**src/rtl/seq_det_pkg.sv**
```systemverilog
// Shared types and default sizing for the programmable serial pattern detector.
package seq_det_pkg;

    localparam int unsigned DEF_MAX_LEN = 8;
    localparam int unsigned DEF_CNT_W   = 8;

    typedef enum logic {
        UNCFG = 1'b0,
        RUN   = 1'b1
    } state_t;

endpackage

```
**src/rtl/seq_match_cmp.sv**
```systemverilog
// Masked compare of the shift window against the programmed pattern; only the low len bits matter.
module seq_match_cmp
    import seq_det_pkg::*;
#(
    parameter int unsigned MAX_LEN = DEF_MAX_LEN,
    parameter int unsigned LEN_W   = $clog2(MAX_LEN + 1)
) (
    input  logic [MAX_LEN-1:0] window,
    input  logic [MAX_LEN-1:0] pattern,
    input  logic [LEN_W-1:0]   len,
    output logic               hit
);

    logic [MAX_LEN-1:0] mask;

    always_comb begin
        mask = '0;
        for (int unsigned i = 0; i < MAX_LEN; i++) begin
            mask[i] = (LEN_W'(i) < len);
        end
        hit = ((window ^ pattern) & mask) == '0;
    end

endmodule

```
**src/rtl/seq_detector_prog.sv**
```systemverilog
// Runtime-programmable serial pattern detector with overlap control, match pulse and saturating counter.
module seq_detector_prog
    import seq_det_pkg::*;
#(
    parameter int unsigned MAX_LEN = DEF_MAX_LEN,
    parameter int unsigned LEN_W   = $clog2(MAX_LEN + 1),
    parameter int unsigned CNT_W   = DEF_CNT_W
) (
    input  logic               clk,
    input  logic               reset,
    input  logic               cfg_we,
    input  logic [MAX_LEN-1:0] cfg_pattern,
    input  logic [LEN_W-1:0]   cfg_len,
    input  logic               cfg_overlap,
    input  logic               in_valid,
    input  logic               in,
    input  logic               cnt_clr,
    output logic               match,
    output logic [CNT_W-1:0]   match_count,
    output logic               cfg_err,
    output logic               busy
);

    state_t             state;
    logic [MAX_LEN-2:0] history;
    logic [MAX_LEN-1:0] pattern;
    logic [MAX_LEN-1:0] window;
    logic [LEN_W-1:0]   fill;
    logic [LEN_W-1:0]   len;
    logic               overlap;
    logic               cmp_hit;
    logic               fill_ok;
    logic               cfg_legal;
    logic               accept;
    logic               hit;

    // Window includes the bit arriving this cycle, so a hit is known at the accepting edge.
    assign window    = {history, in};
    assign fill_ok   = ({1'b0, fill} + (LEN_W + 1)'(1)) >= {1'b0, len};
    assign cfg_legal = (cfg_len != '0) && (cfg_len <= LEN_W'(MAX_LEN));
    assign accept    = (state == RUN) && in_valid && !cfg_we;
    assign hit       = accept && fill_ok && cmp_hit;

    seq_match_cmp #(
        .MAX_LEN (MAX_LEN),
        .LEN_W   (LEN_W)
    ) u_cmp (
        .window  (window),
        .pattern (pattern),
        .len     (len),
        .hit     (cmp_hit)
    );

    always_ff @(posedge clk or posedge reset) begin
        if (reset) begin
            state       <= UNCFG;
            history     <= '0;
            fill        <= '0;
            pattern     <= '0;
            len         <= '0;
            overlap     <= 1'b0;
            match       <= 1'b0;
            match_count <= '0;
            cfg_err     <= 1'b0;
            busy        <= 1'b0;
        end else begin
            match <= hit;

            if (cnt_clr) begin
                match_count <= '0;
            end else if (hit && (match_count != '1)) begin
                match_count <= match_count + CNT_W'(1);
            end

            if (cfg_we) begin
                if (cfg_legal) begin
                    state   <= RUN;
                    busy    <= 1'b1;
                    pattern <= cfg_pattern;
                    len     <= cfg_len;
                    overlap <= cfg_overlap;
                    history <= '0;
                    fill    <= '0;
                    cfg_err <= 1'b0;
                end else begin
                    state   <= UNCFG;
                    busy    <= 1'b0;
                    cfg_err <= 1'b1;
                end
            end else if (accept) begin
                if (hit && !overlap) begin
                    history <= '0;
                    fill    <= '0;
                end else begin
                    history <= window[MAX_LEN-2:0];
                    if (fill != LEN_W'(MAX_LEN)) begin
                        fill <= fill + LEN_W'(1);
                    end
                end
            end
        end
    end

endmodule

```
**config.mk**
```make
export PLATFORM = asap7
export DESIGN_NAME = seq_detector_prog
export DESIGN_NICKNAME = d
export VERILOG_FILES = /design/src/rtl/seq_det_pkg.sv /design/src/rtl/seq_match_cmp.sv /design/src/rtl/seq_detector_prog.sv
export SDC_FILE = /design/constraint.sdc
export NUM_CORES = 1
export LEC_CHECK = 0
export BUFFER_PORTS_ARGS = -buffer_cell BUFx2_ASAP7_75t_R
export CELL_PAD_IN_SITES_DETAIL_PLACEMENT = 1
export CELL_PAD_IN_SITES_GLOBAL_PLACEMENT = 1
export CORE_ASPECT_RATIO = 0.8
export CORE_MARGIN = 1
export CORE_UTILIZATION = 35
export CORNER = TC
export CTS_CLUSTER_SIZE = 12
export DETAILED_ROUTE_END_ITERATION = 8
export PLACE_DENSITY = 0.76
export SLEW_MARGIN = 20
export SYNTH_ARGS = -nofsm -noshare
export SYNTH_HDL_FRONTEND = slang
export SYNTH_HIERARCHICAL = 1
export SYNTH_MINIMUM_KEEP_SIZE = 0
export SYNTH_SLANG_ARGS = --single-unit
```
**constraint.sdc**
```tcl
# times in ps, capacitances in fF
create_clock -name clk -period 370 [get_ports clk]
set_input_delay 92.5 -clock clk [delete_from_list [all_inputs] [get_ports clk]]
set_output_delay 92.5 -clock clk [all_outputs]
set_load 2 [all_outputs]
```
Word level (Yosys, flattened, before mapping)
Index checks and enable logic that the tools add are counted.
- memory bits (writable): 0
- word-level logic and storage cells: 57
- latch bits: 0
- output and inout port bits: 11
- register bits after elaboration: 35
- ROM bits: 0
- memories: 0
- shift-type cells: 0
- magnitude comparators: 10
- multiply operators: 0
- bitwise logic cells: 2
- divide/modulo/power cells: 0
- mux-type cells: 13
- reductions and logical operators: 17
- eq/ne operators: 3
- add/subtract/negate cells: 3
- operators by type and width (kind ; count):
    $mux W7 ; 4
    $mux W4 ; 5
    $lt A3 B4 Y1 const A ; 4
    $mux W8 ; 2
    $add A8 B1 Y8 const B ; 1
    $and A8 B8 Y8 ; 1
    $logic_not A8 Y1 ; 1
    $lt A1 B4 Y1 const A ; 2
    $lt A2 B4 Y1 const A ; 2
    $ne A8 B8 Y1 const B ; 1
    $xor A8 B8 Y8 ; 1
    $logic_and A1 B1 Y1 ; 7
    $add A4 B1 Y5 const B ; 1
    $ge A5 B4 Y1 ; 1
    $add A4 B1 Y4 const B ; 1
    $le A4 B4 Y1 const B ; 1
    $ne A4 B4 Y1 const B ; 1
    $reduce_and A2 Y1 ; 2
    $reduce_bool A2 Y1 ; 2
    $reduce_bool A4 Y1 ; 1
    $reduce_and A3 Y1 ; 1
    $reduce_bool A3 Y1 ; 1
    $logic_not A1 Y1 ; 2
    $mux W1 ; 2
    $ne A2 B1 Y1 const B ; 1

Logic depth before layout (Yosys ltp)
Gate-level depths: netlist (run 1).
- depth in word-level cells: 8
- depth in mapped cells: 11
- gate-level depth less buffers: 10

Cells and area by module
The synthesis (run 1) kept the hierarchy.
- by module, submodules not included (module ; times used ; cells each ; area an instance (um2)):
    seq_detector_prog ; 1 ; 212 ; 30.574
    seq_match_cmp ; 1 ; 21 ; 3.003

Least setup slack after synthesis (run 1)
Ideal clock, no wire load.
- path kind: flip-flop to flip-flop
- start: register len[1]
- end: register match_count[2]
- arrival: 369.9 ps
- stages on the path, launching flop included: 11
- path slack: -18.6 ps
- clock period less this slack: 388.6 ps
- data required time: 351.3 ps
- path buffers: 0
- library setup time: 18.7 ps
- cells stage by stage: DFFASRHQNx1 -> INVx1 -> OR2x2 -> OA31x2 -> OR5x1 -> AOI221x1 -> AND3x2 -> AND3x1 -> OA31x2 -> AND5x1 -> AO21x2
- word-level cells in the longest chain between the ends: 6
- ends and longest elaborated chain (item ; RTL line ; RTL):
    from (decl) ; seq_detector_prog.sv:29 ; logic [LEN_W-1:0] len;
    from (signal assigned) ; seq_detector_prog.sv:80 ; len <= cfg_len;
    $lt A1 B4 Y1, or another cell as far along ; seq_match_cmp.sv:19 ; mask[i] = (LEN_W'(i) < len);
    $and A8 B8 Y8 * ; seq_match_cmp.sv:21 ; hit = ((window ^ pattern) & mask) == '0;
    $logic_not A8 Y1 * ; seq_match_cmp.sv:21 ;
    named net cmp_hit ; seq_detector_prog.sv:31 ; logic cmp_hit;
    $logic_and A1 B1 Y1 * ; seq_detector_prog.sv:42 ; assign hit = accept && fill_ok && cmp_hit;
    $logic_and A1 B1 Y1 * ; seq_detector_prog.sv:71 ; end else if (hit && (match_count != '1)) begin
    $reduce_bool A2 Y1 (no line) * ; - ;
    to (signal assigned) ; seq_detector_prog.sv:72 ; match_count <= match_count + CNT_W'(1);
    to (decl) ; seq_detector_prog.sv:19 ; output logic [CNT_W-1:0] match_count,
Mark *: on every way through the listed nets, which the timed path passes. The rest lies on a longest branch.
A chain may end at the register's enable or synchronous reset.

Worst setup path after layout (run 1)
- start: register history[4]
- end: register match_count[2]
- word-level cells in the longest chain between the ends: 6
- ends and longest elaborated chain (item ; RTL line ; RTL):
    from (decl) ; seq_detector_prog.sv:25 ; logic [MAX_LEN-2:0] history;
    from (signal assigned) ; seq_detector_prog.sv:95 ; history <= window[MAX_LEN-2:0];
    $xor A8 B8 Y8 ; seq_match_cmp.sv:21 ;
    $and A8 B8 Y8 ; seq_match_cmp.sv:21 ;
    $logic_not A8 Y1 ; seq_match_cmp.sv:21 ;
    named net cmp_hit ; seq_detector_prog.sv:31 ;
    $logic_and A1 B1 Y1 ; seq_detector_prog.sv:42 ;
    $logic_and A1 B1 Y1 ; seq_detector_prog.sv:71 ;
    $reduce_bool A2 Y1 (no line) ; - ;
The timed path passes the listed nets, and every way through them passes these cells.

==> results of run 1 <==
power breakdown:
part	internal (W)	switching, W	leakage [nW]
Combinational	0.0000539	0.0000647	22.8
Sequential	0.0000955	0.0000124	5.72
Clock	0.0000410	0.0000374	1.04
Total	0.000190	0.000115	29.6
worst max-delay path, stage by stage, from the launching register on:
cell and delay (ps):
DFFASRHQNx1 64, INVx1 16, XOR2x2 28, OA31x2 25, OR5x1 47, AOI221x1 16
AND3x2 35, AND3x1 26, OA31x2 40, AND5x1 43, AO21x2 18
layer usage:
layer	GRT usage (%)	wire [um]	vias up	part of all wire, %
M7	0	0	-	0
M6	0	0	0	0
M5	1.617	17	0	2.5
M4	1.360	53	23	7.9
M3	12.23	319	102	48
M2	14.98	279	1345	42
M1	-	-	927	-
cell families after synthesis:
group,Yosys count
AO/OA/AOI/OAI,69
XOR/XNOR,10
buffers and inverters,52
flip-flops,35
other,1
AND/OR/NAND/NOR,66
registers in the layout (all words and copies together) (netlist names):
| name | count |
|---|---|
| len | 4 |
| history | 7 |
| match_count | 8 |
| overlap | 1 |
| fill | 4 |
| pattern | 8 |
| match | 1 |
| cfg_err | 1 |
| state | 1 |
cells in the final DEF (no fill, tap or decap), drive strengths merged, types with 2 or more instances in the layout:
cell type,count
AO21,21
OR5,2
OA21,19
AND5,2
INV,43
OR4,4
OA31,6
OAI21,2
NAND2,11
OR3,19
NAND3,3
NOR3,2
OAI22,10
AO31,4
TIEHI,35
AND3,8
OA211,2
AOI221,2
XOR2,9
DFFASRHQN,35
NOR2,5
AND2,4
OR2,5
BUF,58
final timing paths:
check                           start        endpoint  depth (start not counted)
setup / recovery           history[4]  match_count[2]                         10
hold / removal                cnt_clr  match_count[5]                          2
setup reg to reg           history[4]  match_count[2]                         10
hold reg to reg            history[6]      history[6]                          1
max in group asynchronous       reset         fill[1]                          3
min in group asynchronous       reset         overlap                          3
per-stage QoR:
| step | util [%] | setup WS, ps | power (W) | hold slack, ps | std cells |
|---|---|---|---|---|---|
| after floorplan | - | -6.580 | 0.0002098 | 55.08 | 267 |
| after global placement | 42.25 | -3.842 | 0.0002269 | 57.05 | 369 |
| after detailed placement | 42.25 | -8.857 | 0.0002285 | 56.97 | 369 |
| after CTS | 43.44 | -5.153 | 0.0003061 | 52.63 | 380 |
| after global routing | 43.56 | -10.73 | 0.0003160 | 53.12 | 380 |
| final | 43.56 | -6.436 | 0.0003049 | 52.07 | 380 |
cell type report:
class | instances | area [um2]
well taps | 64 | 1.866
repair buffers | 50 | 4.126
multi-input cells | 145 | 17.42
tie cells | 35 | 1.531
flip-flops and latches | 35 | 13.27
inverters | 43 | 1.983
fillers | 616 | 53.19
clock buffers | 8 | 0.8602
what timing repair did:
item / 4_1_cts / 5_1_grt
setup buffers: 3 / 0
setup endpoints to repair: 16 / 16
gates cloned: 0 / 0
gates resized for setup: 0 / 2
pin swaps: 0 / 3
==> results.ini, run 1 <==
[status]
status = finished with violations
violations = negative setup slack

[yosys]
yosysUniqueCellTypes = 41
yosys-top-cells-area = DFFASRHQNx1 (40%), OA21x2 (5.8%), INVx1 (5.3%)
synth_seq_cells = 35
synth_sequential_area_ratio_pct = 39.51
synth_comb_area_leader = compound AO/OA/AOI/OAI gates
yosysMostFrequentCell = INVx1
synth_top_cell_by_area = DFFASRHQNx1
syn_area_um2 = 33.58
synth_commonest_cells = INVx1 (41), DFFASRHQNx1 (35), AO21x1 (19), OA21x2 (19), OR3x1 (18)
yosys_warnings = 33
ys.flop_type = DFFASRHQNx1
yosys.area_share.adder_pct = 0
synthXorXnorAreaFrac_pct = 4.776
synth_top_area_share_pct = 39.51
synthArstFlopShare_pct = 100.0
synth-compound-area-share_pct = 26.70
avgSynthCellArea_um2 = 0.1441
synth_cells = 233
synth-simple-area-share_pct = 20.10

[global_routing]
grt_max_degree = 36
grt_pass1_vias = 2334
gr-total-overflow = 0
grt_pass1_wl_um = 1105
grt_usage_pct = 6.197

[timing]
tightest_slew_ps = 139.6
hold_viol_final = 0
relSlewSlack_pct = 56.37
fin_worst_skew_ps = 3.920
setup_viol = 2
rsz0062_at_grt = true
drv_slew = 0
fin_ws_ps = -6.436
fin_crit_ps = 376.4
period_share_pct = 101.7
setup_tns_ps = -11.65
fmax_ghz = 2.656

[floorplan]
die_h_um = 10.76
ios = 30
dieArea_um2 = 139.3
core_um2 = 94.25
fp.dieW_um = 12.95
rows = 32
initial_core_util_pct = 35.63

[drt]
detail_route.iter0.violations = 47
viasPerCell = 6.308
vias = 2397
drc = 0
drt.antenna.violating_nets = 0
drt-total-wl_um = 669
detail_route.wl_per_cell_um = 1.761
drt-pass1-iter-count = 3

[final_layout]
layout-drive-gt1-share_pct = 38.92
diodes = 0
syn2layout_area_growth_pct = 22.27
final_area_um2 = 41.06
nets = 334

[power_and_ir_drop]
ir_drop_uv = 2525
power.leakage_nw = 29.58
powerDensity_nw_per_um2 = 7427

[critical_path]
start_kind = flip-flop
worstPathRequired_ps = 409
cp-end-kind = flip-flop
ff2ff_setup_slack_ps = -6
arrival_ps = 416
critPathMaxFanout = 6
setup.worst_path.class = flip-flop to flip-flop

[clocking]
numCtsBuffers = 5
clock_latency_ps = 56
clock-sinks = 35
htree_num_levels = 2
cts_tree = done
postCtsHoldBufs = 0
cts.path.max_buffers = 2
clockRootBuffer = BUFx4
cts.clk_slew.worst_paths_ps = 22

[worst_hold_path]
hp-class = input pin to flip-flop

[placement]
globalplace.congestion = 0.5235
hpwl_um = 513.4
io_buffers = 29
placed_area_um2 = 39.82

[job]
cap_violations = 0

No activity file was read; power rests on OpenSTA's default activity.
==> run 2: changes to the inputs <==
--- a/config.mk
+++ b/config.mk
@@ -6,15 +6,15 @@
 export NUM_CORES = 1
 export LEC_CHECK = 0
 export BUFFER_PORTS_ARGS = -buffer_cell BUFx2_ASAP7_75t_R
-export CELL_PAD_IN_SITES_DETAIL_PLACEMENT = 1
-export CELL_PAD_IN_SITES_GLOBAL_PLACEMENT = 1
+export CELL_PAD_IN_SITES_DETAIL_PLACEMENT = 2
+export CELL_PAD_IN_SITES_GLOBAL_PLACEMENT = 2
 export CORE_ASPECT_RATIO = 0.8
 export CORE_MARGIN = 1
 export CORE_UTILIZATION = 35
 export CORNER = TC
 export CTS_CLUSTER_SIZE = 12
 export DETAILED_ROUTE_END_ITERATION = 8
-export PLACE_DENSITY = 0.76
+export PLACE_DENSITY = 0.86
 export SLEW_MARGIN = 20
 export SYNTH_ARGS = -nofsm -noshare
 export SYNTH_HDL_FRONTEND = slang
==> results.ini, run 2 (synthesis results as in run 1) <==
[drt]
drt-pass1-iter-count = 3
drt.antenna.violating_nets = 0
drt-total-wl_um = 758
dr_wl_m4_um = 56
wl_m3_um = 359
detail_route.wl_per_cell_um = 1.969
drc = 0
vias = 2466
m2Wirelength_um = 325
viasPerCell = 6.405
top_layer = M5
detail_route.iter0.violations = 52

[global_routing]
grt_max_degree = 36
grt_pass1_vias = 2438
gr-total-overflow = 0
grt_pass1_wl_um = 1182
grt_usage_pct = 6.659

[final_layout]
fill_cells = 591
nets = 339
layout-drive-gt1-share_pct = 40.81
syn2layout_area_growth_pct = 23.88
biggestRegsByFlops = match_count (8), pattern (8), history (7)
seq_area_um2 = 13.27
multi_input_area_um2 = 17.42
final_cell_mix = INVx1 (35), DFFASRHQNx1 (35), TIEHIx1 (35)
diodes = 0
fin_cells = 385

[worst_hold_path]
hp-class = input pin to flip-flop
min_path_cells = 2

[timing]
tightest_slew_ps = 134.2
fin_worst_skew_ps = 4.655
rsz0062_at_grt = true
relSlewSlack_pct = 58.07
hold_viol_final = 0
fmax_ghz = 2.635
fin_crit_ps = 379.5
fin_ws_ps = -9.536
period_share_pct = 102.6
drv_slew = 0
setup_viol = 2

[placement]
globalplace.congestion = 0.5677
dp_slack_ps = -6.885
dp.cells = 371
hpwl_um = 555.9
io_buffers = 29

[clocking]
cts.path.max_buffers = 2
clock_latency_ps = 56
cts.clk_slew.worst_paths_ps = 22
htree_num_levels = 2
clock-sinks = 35
cts_tree = done
numCtsBuffers = 5
clockRootBuffer = BUFx4

[power_and_ir_drop]
ir_drop_uv = 2563
power.leakage_nw = 30.62
powerDensity_nw_per_um2 = 7467

[floorplan]
fp.dieW_um = 12.95
ios = 30
dieArea_um2 = 139.3
initial_core_util_pct = 35.63
core_um2 = 94.25
rows = 32
die_h_um = 10.76

[critical_path]
crit_path_frequent_cell = OA31x2
critPathMaxFanout = 6
crit_path_top_delay_cell = DFFASRHQNx1
reg2regPathDepth = 10
cp-end-kind = flip-flop
setup.worst_path.class = flip-flop to flip-flop
critical-path-top-delay-family = simple AND/OR/NAND/NOR gates
worst-path-buf-inv = 1
slowest_delay_ps = 66
path_cells = INVx2 -> OR2x2 -> OA31x2 -> OR5x1 -> AOI221x1 -> AND3x2 -> AND3x1 -> OA31x2 -> AND5x1 -> AO21x2
arrival_ps = 419
cp.depth = 10
worstPathRequired_ps = 409
start_kind = flip-flop

[status]
violations = negative setup slack
status = finished with violations

[job]
cap_violations = 0

==> run 2: cell types whose count changed in the layout (fill, tap and decap cells not counted) <==
| cell | change |
|---|---|
| BUFx12f | +1 |
| BUFx6f | -2 |
| BUFx3 | +6 |
| INVx1 | -3 |
| INVx2 | +3 |
==> run 2: where the power goes <==
group          switching [W]  internal [W]
clock              0.0000373     0.0000410
sequential         0.0000140     0.0000955
combinational      0.0000673     0.0000555
total               0.000119      0.000192
==> run 2: routing by layer <==
| layer | vias up | track usage (%) |
|---|---|---|
| M1 | 936 | - |
| M2 | 1402 | 16.34 |
| M3 | 111 | 12.68 |
| M4 | 17 | 1.910 |
| M5 | 0 | 1.586 |
| M6 | 0 | 0 |
| M7 | - | 0 |
==> run 2: cell type report <==
type / count / share of cell area, %
Sequential cell: 35 / 31.90
Tie cell: 35 / 3.680
Inverter: 43 / 4.872
Tap cell: 64 / 4.487
Multi-Input combinational cell: 145 / 41.89
Clock buffer: 8 / 2.068
Timing Repair Buffer: 55 / 11.11
==> run 2: per-stage QoR <==
| stage | setup TNS [ps] | hold slack (ps) | util [%] | area [um2] | power (W) |
|---|---|---|---|---|---|
| 5_1_grt | -66.96 | 52.44 | 44.14 | 41.60 | 0.0003217 |
| 6_report | -18.80 | 52.07 | 44.14 | 41.60 | 0.0003106 |
| 2_1_floorplan | -13.14 | 55.08 | - | 35.09 | 0.0002098 |
| 3_5_place_dp | -13.61 | 57.61 | 42.31 | 39.88 | 0.0002288 |
| 3_3_place_gp | -8.718 | 56.07 | 42.31 | 39.88 | 0.0002258 |
| 4_1_cts | -8.832 | 51.54 | 43.36 | 40.87 | 0.0003079 |
==> run 2: what timing repair did <==
| action | in CTS | in global routing |
|---|---|---|
| hold buffers | 0 | 0 |
| resized for setup | 3 | 5 |
| setup buffers | 1 | 5 |
| pin swaps | 2 | 13 |
| endpoints found under the setup margin | 5 | 16 |
==> run 2: path summary, 6_finish.rpt <==
check	from	endpoint	slack (ps)
max in group asynchronous	reset	len[3]	266
worst min register to register	history[6]	history[6]	56
min in group asynchronous	reset	len[1]	73
worst min-delay path	cnt_clr	match_count[5]	52
worst max-delay path	len[1]	match_count[4]	-10
worst max register to register	len[1]	match_count[4]	-10
==> run 2: worst register-to-register path, stage by stage (launching register included) <==
cell and delay (ps):
DFFASRHQNx1 66, INVx2 17, OR2x2 27, OA31x2 24, OR5x1 50, AOI221x1 19
AND3x2 35, AND3x1 26, OA31x2 39, AND5x1 44, AO21x2 18
==> run 3: changes to the inputs <==
--- a/config.mk
+++ b/config.mk
@@ -14,7 +14,7 @@
 export CORNER = TC
 export CTS_CLUSTER_SIZE = 12
 export DETAILED_ROUTE_END_ITERATION = 8
-export PLACE_DENSITY = 0.86
+export PLACE_DENSITY = 0.83
 export SLEW_MARGIN = 20
 export SYNTH_ARGS = -nofsm -noshare
 export SYNTH_HDL_FRONTEND = slang
==> constraint.sdc (replaced) <==
# times in ps, capacitances in fF
create_clock -name clk -period 410 [get_ports clk]
set_input_delay 102.5 -clock clk [delete_from_list [all_inputs] [get_ports clk]]
set_output_delay 102.5 -clock clk [all_outputs]
set_load 2 [all_outputs]
==> results.ini, run 3 (synthesis results as in run 1) <==
[global_routing]
grt_pass1_vias = 2343
grt_pass1_wl_um = 1159
grt_max_degree = 36
grt_usage_pct = 6.617
gr-total-overflow = 0

[floorplan]
dieArea_um2 = 139.3
ios = 30
die_h_um = 10.76
rows = 32
fp.dieW_um = 12.95
core_um2 = 94.25
initial_core_util_pct = 35.63

[clocking]
cts_tree = done
clock_latency_ps = 57
htree_num_levels = 2
clockRootBuffer = BUFx4
cts.clk_slew.worst_paths_ps = 25
postCtsSetupBuffers = 0
postCtsHoldBufs = 0
cts.path.max_buffers = 2
numCtsBuffers = 5
post_cts_resized = 0
clock-sinks = 35

[final_layout]
mostFrequentLayoutCell = INVx1
nets = 320
syn2layout_area_growth_pct = 17.67
finish.utilization_pct = 41.92
biggestRegsByFlops = match_count (8), pattern (8), history (7)
final_cell_mix = INVx1 (41), DFFASRHQNx1 (35), TIEHIx1 (35)
layout-drive-gt1-share_pct = 35.10
fill_cells = 587
diodes = 0

[timing]
fin_crit_ps = 396.2
rsz0062_at_grt = false
fin_ws_ps = 13.85
drv_slew = 0
setup_tns_ps = 0
hold_viol_final = 0
period_share_pct = 96.62
setup_viol = 0
tightest_slew_ps = 143.9
fmax_ghz = 2.524
holdWs_ps = 59.23
fin_worst_skew_ps = 4.925
relSlewSlack_pct = 55.03

[critical_path]
worst-path-buf-inv = 1
arrival_ps = 443
worstPathRequired_ps = 457
critical-path-top-delay-family = simple AND/OR/NAND/NOR gates
slowest_delay_ps = 63
start_kind = flip-flop
setup.worst_path.class = flip-flop to flip-flop
crit_path_top_delay_cell = DFFASRHQNx1
critPathMaxFanout = 11
cp-end-kind = flip-flop
path_cells = INVx1 -> OR2x2 -> OA31x2 -> OR5x1 -> AOI221x1 -> AND3x2 -> AND2x4 -> OA31x2 -> AND3x2 -> OAI22x1

[power_and_ir_drop]
power.leakage_nw = 26.44
p_sw_share_pct = 39.07
p_total_w = 0.0002714
powerDensity_nw_per_um2 = 6869
clockPowerShare_pct = 26.1
ir_drop_uv = 2268
p_seq_share_pct = 36.1
p_sw_w = 0.0001060
internal_power_w = 0.0001653
combPwrFrac_pct = 37.8

[drt]
viasPerCell = 6.678
drc = 0
wl_m3_um = 343
vias = 2444
drt-pass1-iter-count = 4
detail_route.wl_per_cell_um = 1.967
dr_wl_m4_um = 50
m2Wirelength_um = 311
detail_route.iter0.violations = 77
drt-total-wl_um = 720
drt.antenna.violating_nets = 0

[job]
cap_violations = 0

[placement]
globalplace.congestion = 0.5411
io_buffers = 29
dp_slack_ps = 13.71
hpwl_um = 536.5

[worst_hold_path]
hp-class = flip-flop to flip-flop

[status]
status = finished, final reports clean

## run 3: cell types whose count changed in the layout (fill, tap and decap cells not counted)
cell,before,now
BUFx8,0,1
BUFx6f,1,0
AND3x2,1,2
INVx1,35,41
INVx5,0,1
INVx2,7,1
AND3x4,1,0
BUFx3,24,7
BUFx10,1,0
BUFx12f,1,0
BUFx2,31,30
## run 3: routing by layer
metal | vias to the layer above | part of all wire, % | GRT usage, %
M1 | 899 | - | -
M2 | 1423 | 43 | 15.93
M3 | 103 | 48 | 12.95
M4 | 19 | 6.9 | 1.881
M5 | 0 | 2.1 | 1.464
M6 | 0 | 0 | 0
M7 | - | 0 | 0
## run 3: worst paths after layout
kind / to / startpoint / cells after the start / slack (ps)
worst max-delay path: fill[0] / len[0] / 10 / 14
worst min-delay path: history[6] / history[6] / 1 / 59
worst max register to register: fill[0] / len[0] / 10 / 14
worst min register to register: history[6] / history[6] / 1 / 59
max in group asynchronous: len[2] / reset / 3 / 295
min in group asynchronous: pattern[4] / reset / 3 / 82
## run 3: through the flow
step,area (um2),cells
2_1_floorplan,35.06,267
3_3_place_gp,38.65,358
3_5_place_dp,38.65,358
4_1_cts,39.51,366
5_1_grt,39.51,366
6_report,39.51,366
## run 3: worst reg2reg max path, stage delays in order (launching register included)
cell         delay, ps
DFFASRHQNx1         63
INVx1               25
OR2x2               33
OA31x2              23
OR5x1               49
AOI221x1            17
AND3x2              39
AND2x4              21
OA31x2              32
AND3x2              60
OAI22x1             24
## run 3: power by group through the flow
stage,clock network [W],logic (W),registers (W)
3_3_place_gp,0,0.000101,0.000100
5_1_grt,0.0000741,0.000108,0.0000988
6_report,0.0000707,0.000103,0.0000980
2_1_floorplan,0,0.0000945,0.0000945
4_1_cts,0.0000713,0.000103,0.0000982
3_5_place_dp,0,0.000103,0.000100
## run 3: cell type report
cell class                      instances  area, um2  area share, %
Tie cell                               35      1.531          3.875
Multi-Input combinational cell        145      17.32          43.84
Tap cell                               64      1.866          4.723
Clock buffer                            7     0.7582          1.919
Clock inverter                          1     0.1021         0.2583
Sequential cell                        35      13.27          33.58
Inverter                               43      1.939          4.908
Timing Repair Buffer                   36      2.726          6.900
